$ cat src/rtl/intr_pkg.sv
// Shared types and constants for the ND-100 interrupt/IDENT responder.
package intr_pkg;

    typedef enum logic [1:0] {
        ST_IDLE,
        ST_PEND,
        ST_ACK,
        ST_WAITREL
    } ident_state_e;

    localparam logic [3:0] PL10 = 4'd10;
    localparam logic [3:0] PL11 = 4'd11;
    localparam logic [3:0] PL12 = 4'd12;
    localparam logic [3:0] PL13 = 4'd13;

    localparam int IDENT_DW = 16;
    localparam int IDENT_CW = 9;

endpackage

$ cat src/rtl/intr_ident_responder_if.sv
// Bus-side and device-side signal bundle of one interrupt source.
interface intr_ident_responder_if #(
    parameter int CNT_W = 4
);
    logic             IRQ_REQ;
    logic             IE;
    logic             CLR_PEND;
    logic             IDENTN;
    logic [3:0]       IDL_3_0;
    logic             PRIOIN;
    logic             PRIOOUT;
    logic             BINTN;
    logic [15:0]      DOUT_15_0;
    logic             DOE;
    logic [CNT_W-1:0] PEND_CNT;
    logic             OVR;

    modport master (
        output IRQ_REQ, IE, CLR_PEND, IDENTN, IDL_3_0, PRIOIN,
        input  PRIOOUT, BINTN, DOUT_15_0, DOE, PEND_CNT, OVR
    );

    modport slave (
        input  IRQ_REQ, IE, CLR_PEND, IDENTN, IDL_3_0, PRIOIN,
        output PRIOOUT, BINTN, DOUT_15_0, DOE, PEND_CNT, OVR
    );
endinterface

$ cat src/rtl/intr_req_counter.sv
// Saturating pending-request counter with synchronous clear and sticky overflow.
module intr_req_counter #(
    parameter int CNT_W = 4
) (
    input  logic             clk,
    input  logic             rst,
    input  logic             clr,
    input  logic             inc,
    input  logic             dec,
    output logic [CNT_W-1:0] cnt,
    output logic [CNT_W-1:0] cnt_next,
    output logic             ovr
);
    localparam logic [CNT_W-1:0] CNT_MAX = '1;

    logic [CNT_W-1:0] cnt_q, cnt_d;
    logic             ovr_q, ovr_d;

    always_comb begin
        cnt_d = cnt_q;
        ovr_d = ovr_q;
        if (clr) begin
            cnt_d = '0;
        end else if (inc && !dec) begin
            if (cnt_q == CNT_MAX) ovr_d = 1'b1;
            else                  cnt_d = cnt_q + 1'b1;
        end else if (dec && !inc) begin
            // A clear during an ident cycle can leave nothing to consume.
            if (cnt_q != '0) cnt_d = cnt_q - 1'b1;
        end
    end

    // NOTE: state flops use non-blocking assignments so every flop samples pre-edge values.
    always_ff @(posedge clk or posedge rst) begin
        if (rst) begin
            cnt_q <= '0;
            ovr_q <= 1'b0;
        end else begin
            cnt_q <= cnt_d;
            ovr_q <= ovr_d;
        end
    end

    assign cnt      = cnt_q;
    assign cnt_next = cnt_d;
    assign ovr      = ovr_q;
endmodule

$ cat src/rtl/intr_ident_responder.sv
// Device end of the interrupt/IDENT handshake: raises BINTN, claims the daisy chain, returns the ident code.
module intr_ident_responder
    import intr_pkg::*;
#(
    parameter logic [3:0]          LEVEL      = PL12,
    parameter logic [IDENT_CW-1:0] IDENT_CODE = 9'h001,
    parameter int                  CNT_W      = 4
) (
    input  logic                    MCLK,
    input  logic                    CLEAR,
    intr_ident_responder_if.slave   bus
);
    localparam logic [IDENT_DW-1:0] IDENT_WORD = {{(IDENT_DW - IDENT_CW){1'b0}}, IDENT_CODE};

    ident_state_e        state_q, state_d;
    logic                identn_prev_q;
    logic                bintn_q, bintn_d;
    logic                doe_q, doe_d;
    logic [IDENT_DW-1:0] dout_q, dout_d;

    logic [CNT_W-1:0] cnt, cnt_next;
    logic             ovr;
    logic             dec, claim, level_hit, identn_fall, accept, in_cycle;

    assign level_hit   = (bus.IDL_3_0 == LEVEL);
    assign claim       = (state_q == ST_PEND) && bus.IE;
    assign identn_fall = identn_prev_q && !bus.IDENTN;
    assign accept      = claim && identn_fall && level_hit && bus.PRIOIN;
    assign in_cycle    = (state_q == ST_ACK) || (state_q == ST_WAITREL);
    assign dec         = (state_q == ST_WAITREL) && bus.IDENTN;

    intr_req_counter #(.CNT_W(CNT_W)) u_req_counter (
        .clk      (MCLK),
        .rst      (CLEAR),
        .clr      (bus.CLR_PEND),
        .inc      (bus.IRQ_REQ),
        .dec      (dec),
        .cnt      (cnt),
        .cnt_next (cnt_next),
        .ovr      (ovr)
    );

    // NOTE: every always_comb output gets a default first, so no path can infer a latch.
    always_comb begin
        state_d = state_q;
        unique case (state_q)
            ST_IDLE, ST_PEND: begin
                if (accept)              state_d = ST_ACK;
                else if (cnt_next != '0) state_d = ST_PEND;
                else                     state_d = ST_IDLE;
            end
            ST_ACK:     state_d = ST_WAITREL;
            ST_WAITREL: begin
                if (bus.IDENTN) state_d = (cnt_next != '0) ? ST_PEND : ST_IDLE;
            end
            default:    state_d = ST_IDLE;
        endcase
    end

    // Outputs follow the next state so they appear one edge after the cause.
    always_comb begin
        bintn_d = !(bus.IE && (state_d != ST_IDLE));
        doe_d   = (state_d == ST_ACK) || (state_d == ST_WAITREL);
        dout_d  = doe_d ? IDENT_WORD : '0;
    end

    always_ff @(posedge MCLK or posedge CLEAR) begin
        if (CLEAR) begin
            state_q       <= ST_IDLE;
            identn_prev_q <= 1'b1;
            bintn_q       <= 1'b1;
            doe_q         <= 1'b0;
            dout_q        <= '0;
        end else begin
            state_q       <= state_d;
            identn_prev_q <= bus.IDENTN;
            bintn_q       <= bintn_d;
            doe_q         <= doe_d;
            dout_q        <= dout_d;
        end
    end

    // Grant is withheld only for an IDENT cycle this device owns; stale cycles pass through.
    assign bus.PRIOOUT   = bus.PRIOIN &&
                           !(!bus.IDENTN && level_hit && ((claim && identn_prev_q) || in_cycle));
    assign bus.BINTN     = bintn_q;
    assign bus.DOE       = doe_q;
    assign bus.DOUT_15_0 = dout_q;
    assign bus.PEND_CNT  = cnt;
    assign bus.OVR       = ovr;
endmodule

$ cat src/flat_wrapper.sv
// flat-port wrapper written by rule: the top's interface ports become plain ports
module intr_ident_responder_flat import intr_pkg::*;
#(
    parameter logic [3:0]          LEVEL      = PL12,
    parameter logic [IDENT_CW-1:0] IDENT_CODE = 9'h001,
    parameter int                  CNT_W      = 4
)
  (MCLK, CLEAR, bus_IRQ_REQ, bus_IE, bus_CLR_PEND, bus_IDENTN, bus_IDL_3_0, bus_PRIOIN, bus_PRIOOUT, bus_BINTN, bus_DOUT_15_0, bus_DOE, bus_PEND_CNT, bus_OVR);
  intr_ident_responder_if #(.CNT_W(CNT_W)) bus_i ();
  input  logic MCLK;
  input  logic CLEAR;
  input wire logic [$bits(bus_i.IRQ_REQ)-1:0] bus_IRQ_REQ;
  input wire logic [$bits(bus_i.IE)-1:0] bus_IE;
  input wire logic [$bits(bus_i.CLR_PEND)-1:0] bus_CLR_PEND;
  input wire logic [$bits(bus_i.IDENTN)-1:0] bus_IDENTN;
  input wire logic [$bits(bus_i.IDL_3_0)-1:0] bus_IDL_3_0;
  input wire logic [$bits(bus_i.PRIOIN)-1:0] bus_PRIOIN;
  output wire logic [$bits(bus_i.PRIOOUT)-1:0] bus_PRIOOUT;
  output wire logic [$bits(bus_i.BINTN)-1:0] bus_BINTN;
  output wire logic [$bits(bus_i.DOUT_15_0)-1:0] bus_DOUT_15_0;
  output wire logic [$bits(bus_i.DOE)-1:0] bus_DOE;
  output wire logic [$bits(bus_i.PEND_CNT)-1:0] bus_PEND_CNT;
  output wire logic [$bits(bus_i.OVR)-1:0] bus_OVR;
  assign bus_i.IRQ_REQ = bus_IRQ_REQ;
  assign bus_i.IE = bus_IE;
  assign bus_i.CLR_PEND = bus_CLR_PEND;
  assign bus_i.IDENTN = bus_IDENTN;
  assign bus_i.IDL_3_0 = bus_IDL_3_0;
  assign bus_i.PRIOIN = bus_PRIOIN;
  assign bus_PRIOOUT = bus_i.PRIOOUT;
  assign bus_BINTN = bus_i.BINTN;
  assign bus_DOUT_15_0 = bus_i.DOUT_15_0;
  assign bus_DOE = bus_i.DOE;
  assign bus_PEND_CNT = bus_i.PEND_CNT;
  assign bus_OVR = bus_i.OVR;
  intr_ident_responder #(.LEVEL(LEVEL), .IDENT_CODE(IDENT_CODE), .CNT_W(CNT_W)) u_core (.MCLK(MCLK), .CLEAR(CLEAR), .bus(bus_i));
endmodule
$ cat config.mk
export PLATFORM = ihp-sg13g2
export DESIGN_NAME = intr_ident_responder_flat
export DESIGN_NICKNAME = d
export VERILOG_FILES = /design/src/rtl/intr_pkg.sv /design/src/rtl/intr_ident_responder_if.sv /design/src/rtl/intr_req_counter.sv /design/src/rtl/intr_ident_responder.sv /design/src/flat_wrapper.sv
export SDC_FILE = /design/constraint.sdc
export NUM_CORES = 1
export LEC_CHECK = 0
export BUFFER_PORTS_ARGS = -buffer_cell sg13g2_buf_2
export CORE_AREA = 24 24 87 90
export CTS_BUF_LIST = sg13g2_buf_8
export DETAILED_ROUTE_END_ITERATION = 7
export DIE_AREA = 0 0 111 114
export GPL_TIMING_DRIVEN = 0
export SETUP_SLACK_MARGIN = 0.5
export SYNTH_ARGS = -nofsm -noshare
export SYNTH_HDL_FRONTEND = slang
export SYNTH_SLANG_ARGS = --single-unit
export TNS_END_PERCENT = 5
$ cat constraint.sdc
create_clock -name MCLK -period 1.1 [get_ports MCLK]
set_input_delay 0.22 -clock MCLK [delete_from_list [all_inputs] [get_ports MCLK]]
set_output_delay 0.22 -clock MCLK [all_outputs]
set_load 0.005 [all_outputs]
==> impl_metrics.yaml, run 1 <==
clocking:
  cts_max_level: 1
  cts_hold_buf: 0
  clockRootBuffer: "buf_8"
  clk_latency_ns: 0.12
  clk_pin_slew_ns: 0.02
  cts_buffer_depth: 2
  cts_buffers: 3
  cts.sinks: 9
  cts_tree: "built"
global_route:
  grt_pass1_vias: 739
  grtUsageTotal: 0.0364
  antenna_found_initial: 0
  grt_max_degree: 9
  grt.overflow.total: 0
  grt_pass1_wl_mm: 4.96
cells_and_area:
  antenna_cells: 0
  final_nets: 150
  fin_area_um2: 1830
  seq_area_um2: 450
  drive_gt1_frac: 0.348
  syn_to_final_growth_pct: 53.5
  final_util: 0.482
  fill_cells: 256
  fin_cells: 138
  multi_input_area_um2: 606
power:
  peakVddDrop_mv: 0.594
  switching_power_w: 0.000142
  combPwrFrac: 0.131
  p_int_w: 0.000719
  power.density_nw_per_um2: 470
  netSwitchingFraction: 0.165
  seq_power_share: 0.534
  clock_power_share: 0.335
  power_leakage_nw: 131
critical_path:
  endpoint_kind: "register"
  cp.arrival_ns: 1.18
  path_class: "reg2reg"
  required_ns: 1.10
  path_max_fanout: 8
  startpoint_type: "register"
route:
  vias_per_cell: 4.99
  vias: 689
  wl_per_cell_um: 23.6
  postRouteAntennaNets: 0
  wirelength_mm: 3.26
  drt_iter0_markers: 72
  drc: 0
  first_pass_iters: 4
synth:
  synthFlopType: "dfrbpq_1"
  synth.most_common_cell: "buf_1"
  synth_area_leaders: "dfrbpq_1 37%, buf_1 9.7%, a21oi_1 6.1%"
  synth_top_area_share: 0.369
  synth_seq_cells: 9
  synth_top_cell_by_area: "dfrbpq_1"
  synth_common_cells: "16 x buf_1, 9 x dfrbpq_1, 8 x a21oi_1, 8 x inv_1"
  yosys_warnings: 1
  syn_inst: 88
  synthDistinctLibCells: 27
  synth_area_um2: 1190
  avgSynthCellArea_um2: 13.6
  yosysSeqAreaShare: 0.369
timing:
  fin_skew_ns: 0.00151
  fin_crit_sh: 1.07
  hold_slack_ns: 0.236
  worst_slew_pin_slew_ns: 0.169
  max_freq_ghz: 0.846
  finalMaxSlewViolations: 0
  fin_ws_ns: -0.0818
  finalHoldViolations: 0
  drv_fanout: 0
  grt_setup_unrepaired: "yes"
  slew_headroom: 0.933
  setup_violations: 2
  fin_crit_ns: 1.18
place:
  io_buffers: 19
  place.gp.congestion: 0.501
  hpwl_mm: 2.56
  dp.cells: 127
  dp_slack_ns: -0.309
  dpl_cell_area_um2: 1510
floorplanning:
  num_rows: 16
  fp.dieArea_um2: 12700
  die_height_um: 114
  fp.dieW_um: 111
  well_tap_count: 0
  ios: 35
  core_um2: 3800
  initial_core_util: 0.314
outcome:
  failed_checks: "negative setup slack"
  run_status: "complete, but fails checks"
hold_path:
  holdCritPathClass: "in2reg"
job:
  maxCapViolCount: 0
## registers in the layout (all words and copies together) (netlist names)
| signal | cells |
|---|---|
| u_core.u_req_counter.ovr | 1 |
| u_core.u_req_counter.cnt | 4 |
| u_core.identn_prev_q | 1 |
| u_core.state_q | 2 |
| u_core.bus.BINTN | 1 |
## layout make-up
cell class | instances | area share
plain buffers | 18 | 0.0842
clock buffers | 3 | 0.0386
clock inverters | 1 | 0.00297
tie cells | 15 | 0.0594
repair buffers | 32 | 0.215
multi-input cells | 52 | 0.331
flip-flops and latches | 9 | 0.246
inverters | 8 | 0.0238
## what timing repair did
| action | 4_1_cts | 5_1_grt |
|---|---|---|
| setup buffers | 7 | 0 |
| gates resized for setup | 24 | 7 |
| endpoints found under the setup margin | 25 | 17 |
| pin swaps | 10 | 12 |
## power groups by stage
| stage | clock, W | sequential, W | combinational (W) |
|---|---|---|---|
| 2_1_floorplan | 0 | 0.000460 | 0.0000522 |
| 3_3_place_gp | 0 | 0.000461 | 0.0000788 |
| 3_5_place_dp | 0 | 0.000461 | 0.0000844 |
| 4_1_cts | 0.000292 | 0.000460 | 0.000106 |
| 5_1_grt | 0.000308 | 0.000461 | 0.000126 |
| 6_report | 0.000289 | 0.000460 | 0.000113 |
## per-stage QoR
stage | setup TNS [ns] | total power, W
floorplan | 0 | 0.000513
detailed placement | -0.646 | 0.000546
CTS | -0.107 | 0.000858
global placement | -0.182 | 0.000540
finish | -0.162 | 0.000861
global route | -0.330 | 0.000894
## per-layer routing
| layer | vias up | global-route usage | wire, µm |
|---|---|---|---|
| Metal3 | 8 | 0.0537 | 1430 |
| Metal5 | - | 0 | 0 |
| Metal1 | 379 | - | - |
| Metal4 | 0 | 0 | 47 |
| Metal2 | 302 | 0.0980 | 1780 |
## logic make-up after synthesis
| kind of cell | share of synthesized area |
|---|---|
| xor gates and xnor gates | 0.0122 |
| and+or+nand+nor | 0.252 |
| muxes | 0.0456 |
| buffers and inverters | 0.158 |
| AOI/OAI and AO/OA | 0.157 |
| other | 0.00608 |
| DFF | 0.369 |
## worst max-delay path, cell delays in order (launching register included)
cell      delay [ns]
dfrbpq_2        0.19
buf_8           0.08
buf_16          0.07
or2_2           0.13
mux2_1          0.12
mux2_1          0.13
a221oi_1        0.16
buf_2           0.14
a21oi_2         0.05
## layout by cell type (no fill, tap or decap), types with 4 or more instances in the layout
cell	synthesis	routed
a21oi_2	0	5
nand2_1	4	4
tielo	1	15
dfrbpq_2	0	5
dfrbpq_1	9	4
buf_8	0	9
buf_1	16	19
buf_2	0	23
inv_1	8	9
o21ai_1	4	4
## path summary, 6_finish.rpt
path / cells after the start / start / endpoint / slack (ns)
min in group asynchronous: 2 / CLEAR / u_core.u_req_counter.cnt[2] / 0.31
max: 8 / u_core.u_req_counter.cnt[0] / u_core.state_q[0] / -0.08
min reg2reg: 1 / u_core.u_req_counter.ovr / u_core.u_req_counter.ovr / 0.30
max in group asynchronous: 3 / CLEAR / u_core.bus.BINTN / 0.60
min: 2 / bus_IDENTN / u_core.identn_prev_q / 0.24
max reg2reg: 8 / u_core.u_req_counter.cnt[0] / u_core.state_q[0] / -0.08
Note: power is estimated with default switching activity, not from simulation.
==> run 2: changes to the inputs <==
CAP_MARGIN = 20   (was unset)
CTS_CLUSTER_SIZE = 4   (was unset)
SYNTH_HIERARCHICAL = 1   (was unset)
==> run 2 against run 1 <==
Compared with the run above:
- the run still ends with negative setup slack unresolved
- count of clock-buffer cells in the layout is the same
- global-route usage fell by 0.39 points
- synthesized cell count fell by 3.4%
- largest cell class unchanged
- highest routed layer unchanged
- largest power group unchanged
==> impl_metrics.yaml, run 2 <==
floorplanning:
  fp.dieW_um: 111
  ios: 35
  core_um2: 3800
  num_rows: 16
  well_tap_count: 0
  die_height_um: 114
  initial_core_util: 0.295
  fp.dieArea_um2: 12700
route:
  vias_per_cell: 4.75
  wl_per_cell_um: 21.9
  postRouteAntennaNets: 0
  metal4_wirelength_um: 25
  drt_iter0_markers: 42
  wirelength_mm: 2.84
  vias: 618
  first_pass_iters: 4
  drc: 0
  wl_metal2_mm: 1.47
  wl_metal3_mm: 1.34
critical_path:
  critPathTopFamily: "compound AO/OA/AOI/OAI gates"
  startpoint_type: "register"
  worstReg2RegEnd: "u_core/bus.BINTN"
  critical_path.max_stage_delay_ns: 0.21
  cp.arrival_ns: 1.26
  r2r_start: "u_core/u_req_counter/cnt[3]"
  ff2ff_path_depth: 8
  endpoint_kind: "register"
  cp_slowest_cell: "or4_1"
  required_ns: 1.11
  crit_chain: "buf_2 -> nor4_1 -> a21oi_1 -> o21ai_1 -> a21oi_2 -> or4_1 -> a21o_1 -> a21o_1"
  path_buf_inv: 1
  rrSetupSlack_ns: -0.15
  path_class: "reg2reg"
  path_max_fanout: 8
  path_common_cell: "a21o_1"
timing:
  grt_setup_unrepaired: "yes"
  slew_headroom: 0.933
  setup_violations: 2
  fin_skew_ns: 0.000982
  max_freq_ghz: 0.800
  worst_slew_pin_slew_ns: 0.167
  finalMaxSlewViolations: 0
  hold_slack_ns: 0.234
  finalHoldViolations: 0
  fin_crit_sh: 1.14
  drv_fanout: 0
  fin_crit_ns: 1.25
  fin_ws_ns: -0.150
synth:
  synth.most_common_cell: "buf_1"
  yosys_warnings: 5
  synth_area_um2: 1120
  synth_seq_cells: 9
  synthDistinctLibCells: 22
  synth_top_area_share: 0.393
  yosysSeqAreaShare: 0.393
  syn_inst: 85
  avgSynthCellArea_um2: 13.2
  synthFlopType: "dfrbpq_1"
  synth_common_cells: "16 x buf_1, 10 x nor2_1, 9 x dfrbpq_1, 7 x inv_1"
  synth_area_leaders: "dfrbpq_1 39%, buf_1 10%, nor2_1 6.5%"
  synth_top_cell_by_area: "dfrbpq_1"
clocking:
  cts_buffers: 3
  cts_tree: "built"
  cts_max_level: 1
  cts.sinks: 9
  cts_buffer_depth: 2
  clk_pin_slew_ns: 0.02
  clk_latency_ns: 0.12
  cts_hold_buf: 0
  clockRootBuffer: "buf_8"
global_route:
  grt.overflow.total: 0
  grt_max_degree: 9
  grt.busiest_layer: "Metal2"
  metal4_usage: 0
  grt_pass1_vias: 657
  grtUsageTotal: 0.0325
  metal3_usage: 0.0546
  antenna_found_initial: 0
  use_metal2: 0.0783
  grt_pass1_wl_mm: 4.41
power:
  power_leakage_nw: 141
  power.density_nw_per_um2: 559
  peakVddDrop_mv: 9.39
job:
  maxCapViolCount: 0
outcome:
  run_status: "complete, but fails checks"
  failed_checks: "negative setup slack"
hold_path:
  hold_path_end: "u_core/identn_prev_q"
  hp-start: "bus_IDENTN"
  holdCritPathClass: "in2reg"
  whs_path_depth: 2
cells_and_area:
  drive_gt1_frac: 0.338
  layout_commonest_cell: "buf_2"
  final_cell_mix: "21 x buf_2, 19 x buf_1, 15 x tielo"
  multi_input_area_um2: 555
  final_nets: 142
  largest_register_ffs: 4
  antenna_cells: 0
  fin_cells: 130
  seq_area_um2: 452
  syn_to_final_growth_pct: 45.5
  fill_cells: 259
place:
  place.gp.congestion: 0.539
  io_buffers: 19
  hpwl_mm: 2.29
  dp.cells: 121
  dp_slack_ns: -0.319
==> run 2: cell count changes in the layout (fill, tap and decap cells not counted), sizes merged, moves of 3 or more <==
cell / previous run / this run
a21oi: 8 / 5
and2: 3 / 0
buf: 53 / 46
nor2: 2 / 10
==> run 2: logic make-up (layout without fill, tap and decap cells) <==
group                  count (synthesis)  count (layout)  share of synthesized area
AND/OR/NAND/NOR                       34              34                      0.288
AO/OA/AOI/OAI                         17              17                      0.159
other                                  1              15                    0.00647
multiplexers                           1               1                     0.0162
buffers and inverters                 23              54                      0.138
flip-flops                             9               9                      0.393
==> run 2: timing repair <==
| action | in CTS | in global routing |
|---|---|---|
| pin swaps | 10 | 6 |
| gates resized for setup | 14 | 6 |
| setup buffers | 5 | 0 |
| endpoints found under the setup margin | 17 | 17 |
| hold endpoints to repair | 0 | 0 |
==> run 2: worst reg2reg max path, delay by kind of cell, from the launching register on <==
| kind | cells | stage delay (ns) |
|---|---|---|
| AND/OR/NAND/NOR | 2 | 0.37 |
| buffers and inverters | 1 | 0.11 |
| flip-flops | 1 | 0.18 |
| AO/OA/AOI/OAI | 5 | 0.48 |
==> run 2: area by class of cell <==
class | instances | share of cell area
inverters | 7 | 0.0245
repair buffers | 27 | 0.174
multi-input cells | 52 | 0.340
clock buffers | 3 | 0.0434
clock inverters | 1 | 0.00334
tie cells | 15 | 0.0667
flip-flops and latches | 9 | 0.277
plain buffers | 16 | 0.0712
==> run 2: per-layer routing <==
layer	vias to the layer above	share of wire
Metal1	353	-
Metal3	4	0.47
Metal4	0	0.0088
Metal5	-	0
Metal2	261	0.52
==> run 2: how the worst max path moves through the flow <==
| stage | slack [ns] | startpoint | cells past startpoint | to |
|---|---|---|---|---|
| floorplan | -0.10 | bus_IDENTN | 9 | u_core/bus.BINTN |
| global route | -0.23 | u_core/state_q[0] | 9 | u_core/bus.BINTN |
| detailed placement | -0.32 | bus_IDENTN | 10 | u_core/bus.BINTN |
| CTS | -0.14 | u_core/state_q[0] | 9 | u_core/bus.BINTN |
| global placement | -0.30 | bus_IDENTN | 10 | u_core/bus.BINTN |
| finish | -0.15 | u_core/u_req_counter/cnt[3] | 8 | u_core/bus.BINTN |
==> run 2: through the flow <==
step	util	power [W]	TNS, ns	area, µm²
floorplan	-	0.000558	-0.172	1230
global placement	0.369	0.000601	-0.567	1400
detailed placement	0.375	0.000605	-0.606	1420
CTS	0.421	0.000909	-0.246	1600
global route	0.429	0.000953	-0.443	1630
finish	0.429	0.000912	-0.269	1630
==> run 2: power breakdown <==
part,internal [W],switching [W]
Clock,0.000203,0.0000835
Sequential,0.000475,0.0000145
Combinational,0.0000689,0.0000674
==> run 3: changes to the inputs <==
--- a/config.mk
+++ b/config.mk
@@ -6,5 +6,4 @@
 export NUM_CORES = 1
 export LEC_CHECK = 0
-export BUFFER_PORTS_ARGS = -buffer_cell sg13g2_buf_2
 export CAP_MARGIN = 20
 export CORE_AREA = 24 24 87 90
@@ -13,4 +12,5 @@
 export DETAILED_ROUTE_END_ITERATION = 7
 export DIE_AREA = 0 0 111 114
+export DONT_BUFFER_PORTS = 1
 export GPL_TIMING_DRIVEN = 0
 export SETUP_SLACK_MARGIN = 0.5
==> constraint.sdc (replaced) <==
create_clock -name MCLK -period 1.1 [get_ports MCLK]
set_input_delay 0.22 -clock MCLK [delete_from_list [all_inputs] [get_ports MCLK]]
set_output_delay 0.22 -clock MCLK [all_outputs]
set_load 0.1 [all_outputs]
==> run 3 against run 2 <==
Compared with the run above:
- the flow still finishes with violations (negative setup slack)
- fmax is 16% lower
- worst hold slack worse by 0.089 ns
- register-to-register slack worse by 0.23 ns
- sequential cell count stayed put
- via count is 5.3% lower
- clock skew is 0.00066 ns lower
- first-iteration DRC count is 52% higher
- setup slack worse by 0.23 ns
- global-route usage hardly changed
- critical path depth is 1 higher
- sequential share of layout area is 4.9 points higher
==> impl_metrics.yaml, run 3 (synthesis gave the netlist of run 2 again) <==
timing:
  fin_crit_ns: 1.48
  drv_fanout: 0
  final.setup.tns_ns: -0.932
  fin_ws_ns: -0.380
  fin_crit_sh: 1.35
  fin_skew_ns: 0.000320
  max_freq_ghz: 0.676
  hold_slack_ns: 0.145
  grt_setup_unrepaired: "yes"
  slew_headroom: 0.819
  finalHoldViolations: 0
  setup_violations: 7
  worst_slew_pin_slew_ns: 0.453
  finalMaxSlewViolations: 0
global_route:
  grt.overflow.total: 0
  grtUsageTotal: 0.0329
  antenna_found_initial: 0
  grt_pass1_vias: 586
  grt_pass1_wl_mm: 4.36
  grt_max_degree: 10
hold_path:
  hold_path_end: "u_core/identn_prev_q"
  holdCritPathClass: "in2reg"
  whs_path_depth: 1
  hp-start: "bus_IDENTN"
cells_and_area:
  syn_to_final_growth_pct: 23.6
  final_cell_mix: "18 x buf_1, 15 x tielo, 9 x nor2_1"
  antenna_cells: 0
  final_nets: 118
  layout_commonest_cell: "buf_1"
  largest_register_ffs: 4
  drive_gt1_frac: 0.208
critical_path:
  ff2ff_path_depth: 9
  endpoint_kind: "register"
  required_ns: 1.11
  path_max_fanout: 6
  crit_chain: "inv_2 -> nor2_2 -> nand2b_2 -> nor2_1 -> o21ai_1 -> a21oi_2 -> or4_1 -> a21o_1 -> a21o_1"
  path_common_cell: "a21o_1"
  cp.arrival_ns: 1.49
  startpoint_type: "register"
  r2r_start: "u_core/state_q[1]"
  critical_path.max_stage_delay_ns: 0.35
  worstSetupStartpoint: "u_core/state_q[1]"
  cp_slowest_cell: "dfrbpq_2"
  path_class: "reg2reg"
  critPathTopFamily: "simple AND/OR/NAND/NOR gates"
  worstReg2RegEnd: "u_core/bus.BINTN"
  path_buf_inv: 1
  rrSetupSlack_ns: -0.38
route:
  first_pass_iters: 4
  vias: 585
  drc: 0
  vias_per_cell: 5.52
  wirelength_mm: 2.88
  drt_iter0_markers: 64
  wl_per_cell_um: 27.1
  postRouteAntennaNets: 0
clocking:
  clk_pin_slew_ns: 0.02
  cts_hold_buf: 0
  cts.sinks: 9
  cts_buffer_depth: 2
  clk_latency_ns: 0.12
  cts_buffers: 3
  cts_max_level: 1
  cts_tree: "built"
  clockRootBuffer: "buf_8"
power:
  combPwrFrac: 0.205
  power.density_nw_per_um2: 745
  p_int_w: 0.000721
  peakVddDrop_mv: 3.74
  seq_power_share: 0.519
  switching_power_w: 0.000312
  netSwitchingFraction: 0.302
  clock_power_share: 0.276
  power_leakage_nw: 156
outcome:
  run_status: "complete, but fails checks"
  failed_checks: "negative setup slack"
floorplanning:
  fp.dieW_um: 111
  fp.dieArea_um2: 12700
  initial_core_util: 0.295
  die_height_um: 114
  ios: 35
  core_um2: 3800
  num_rows: 16
  well_tap_count: 0
place:
  hpwl_mm: 2.20
  dp_slack_ns: -0.382
  io_buffers: 0
  place.gp.congestion: 0.566
job:
  maxCapViolCount: 0
[run 3: timing repair]
action | CTS | global route
pin swaps | 6 | 2
setup buffers | 3 | 0
setup endpoints to repair | 17 | 17
resized for setup | 7 | 3
[run 3: layer usage]
| metal | part of all wire | global-route usage | routed length, µm |
|---|---|---|---|
| Metal2 | 0.44 | 0.0733 | 1280 |
| Metal3 | 0.51 | 0.0600 | 1470 |
| Metal4 | 0.044 | 0 | 126 |
| Metal5 | 0 | 0 | 0 |
[run 3: through the flow]
step	std cells	cell area (µm²)	total power (W)	utilization
after floorplan	99	1240	0.000716	-
after CTS	106	1370	0.00103	0.361
after global placement	99	1240	0.000732	0.325
after global routing	106	1390	0.00107	0.365
after detailed placement	99	1240	0.000735	0.325
final	106	1390	0.00103	0.365
[run 3: how the worst max path moves through the flow]
stage | end | slack (ns) | cells past startpoint
2_1_floorplan | u_core/bus.BINTN | -0.23 | 9
3_3_place_gp | u_core/bus.BINTN | -0.37 | 9
3_5_place_dp | u_core/bus.BINTN | -0.38 | 9
4_1_cts | u_core/bus.BINTN | -0.35 | 9
5_1_grt | u_core/bus.BINTN | -0.53 | 9
6_report | u_core/bus.BINTN | -0.38 | 9
[run 3: power by group through the flow]
stage | clock [W] | sequential [W] | combinational [W]
detailed placement | 0 | 0.000536 | 0.000199
CTS | 0.000288 | 0.000536 | 0.000204
global route | 0.000307 | 0.000539 | 0.000225
finish | 0.000286 | 0.000536 | 0.000211
floorplan | 0 | 0.000530 | 0.000187
global placement | 0 | 0.000537 | 0.000196
[run 3: worst register-to-register path, delay by kind of cell (launching register included)]
family | cells | stage delay, ns
simple gates | 4 | 0.49
flops | 1 | 0.35
buf+inv | 1 | 0.07
compound gates | 4 | 0.45
[run 3: layout make-up]
class / count / area [µm²]
clock buffer: 3 / 70.8
timing repair buffer: 3 / 23.6
fill: 248 / 2420
buffer: 16 / 116
multi-input combinational: 52 / 564
clock inverter: 1 / 5.44
tie: 15 / 109
sequential: 9 / 452
inverter: 7 / 45.4
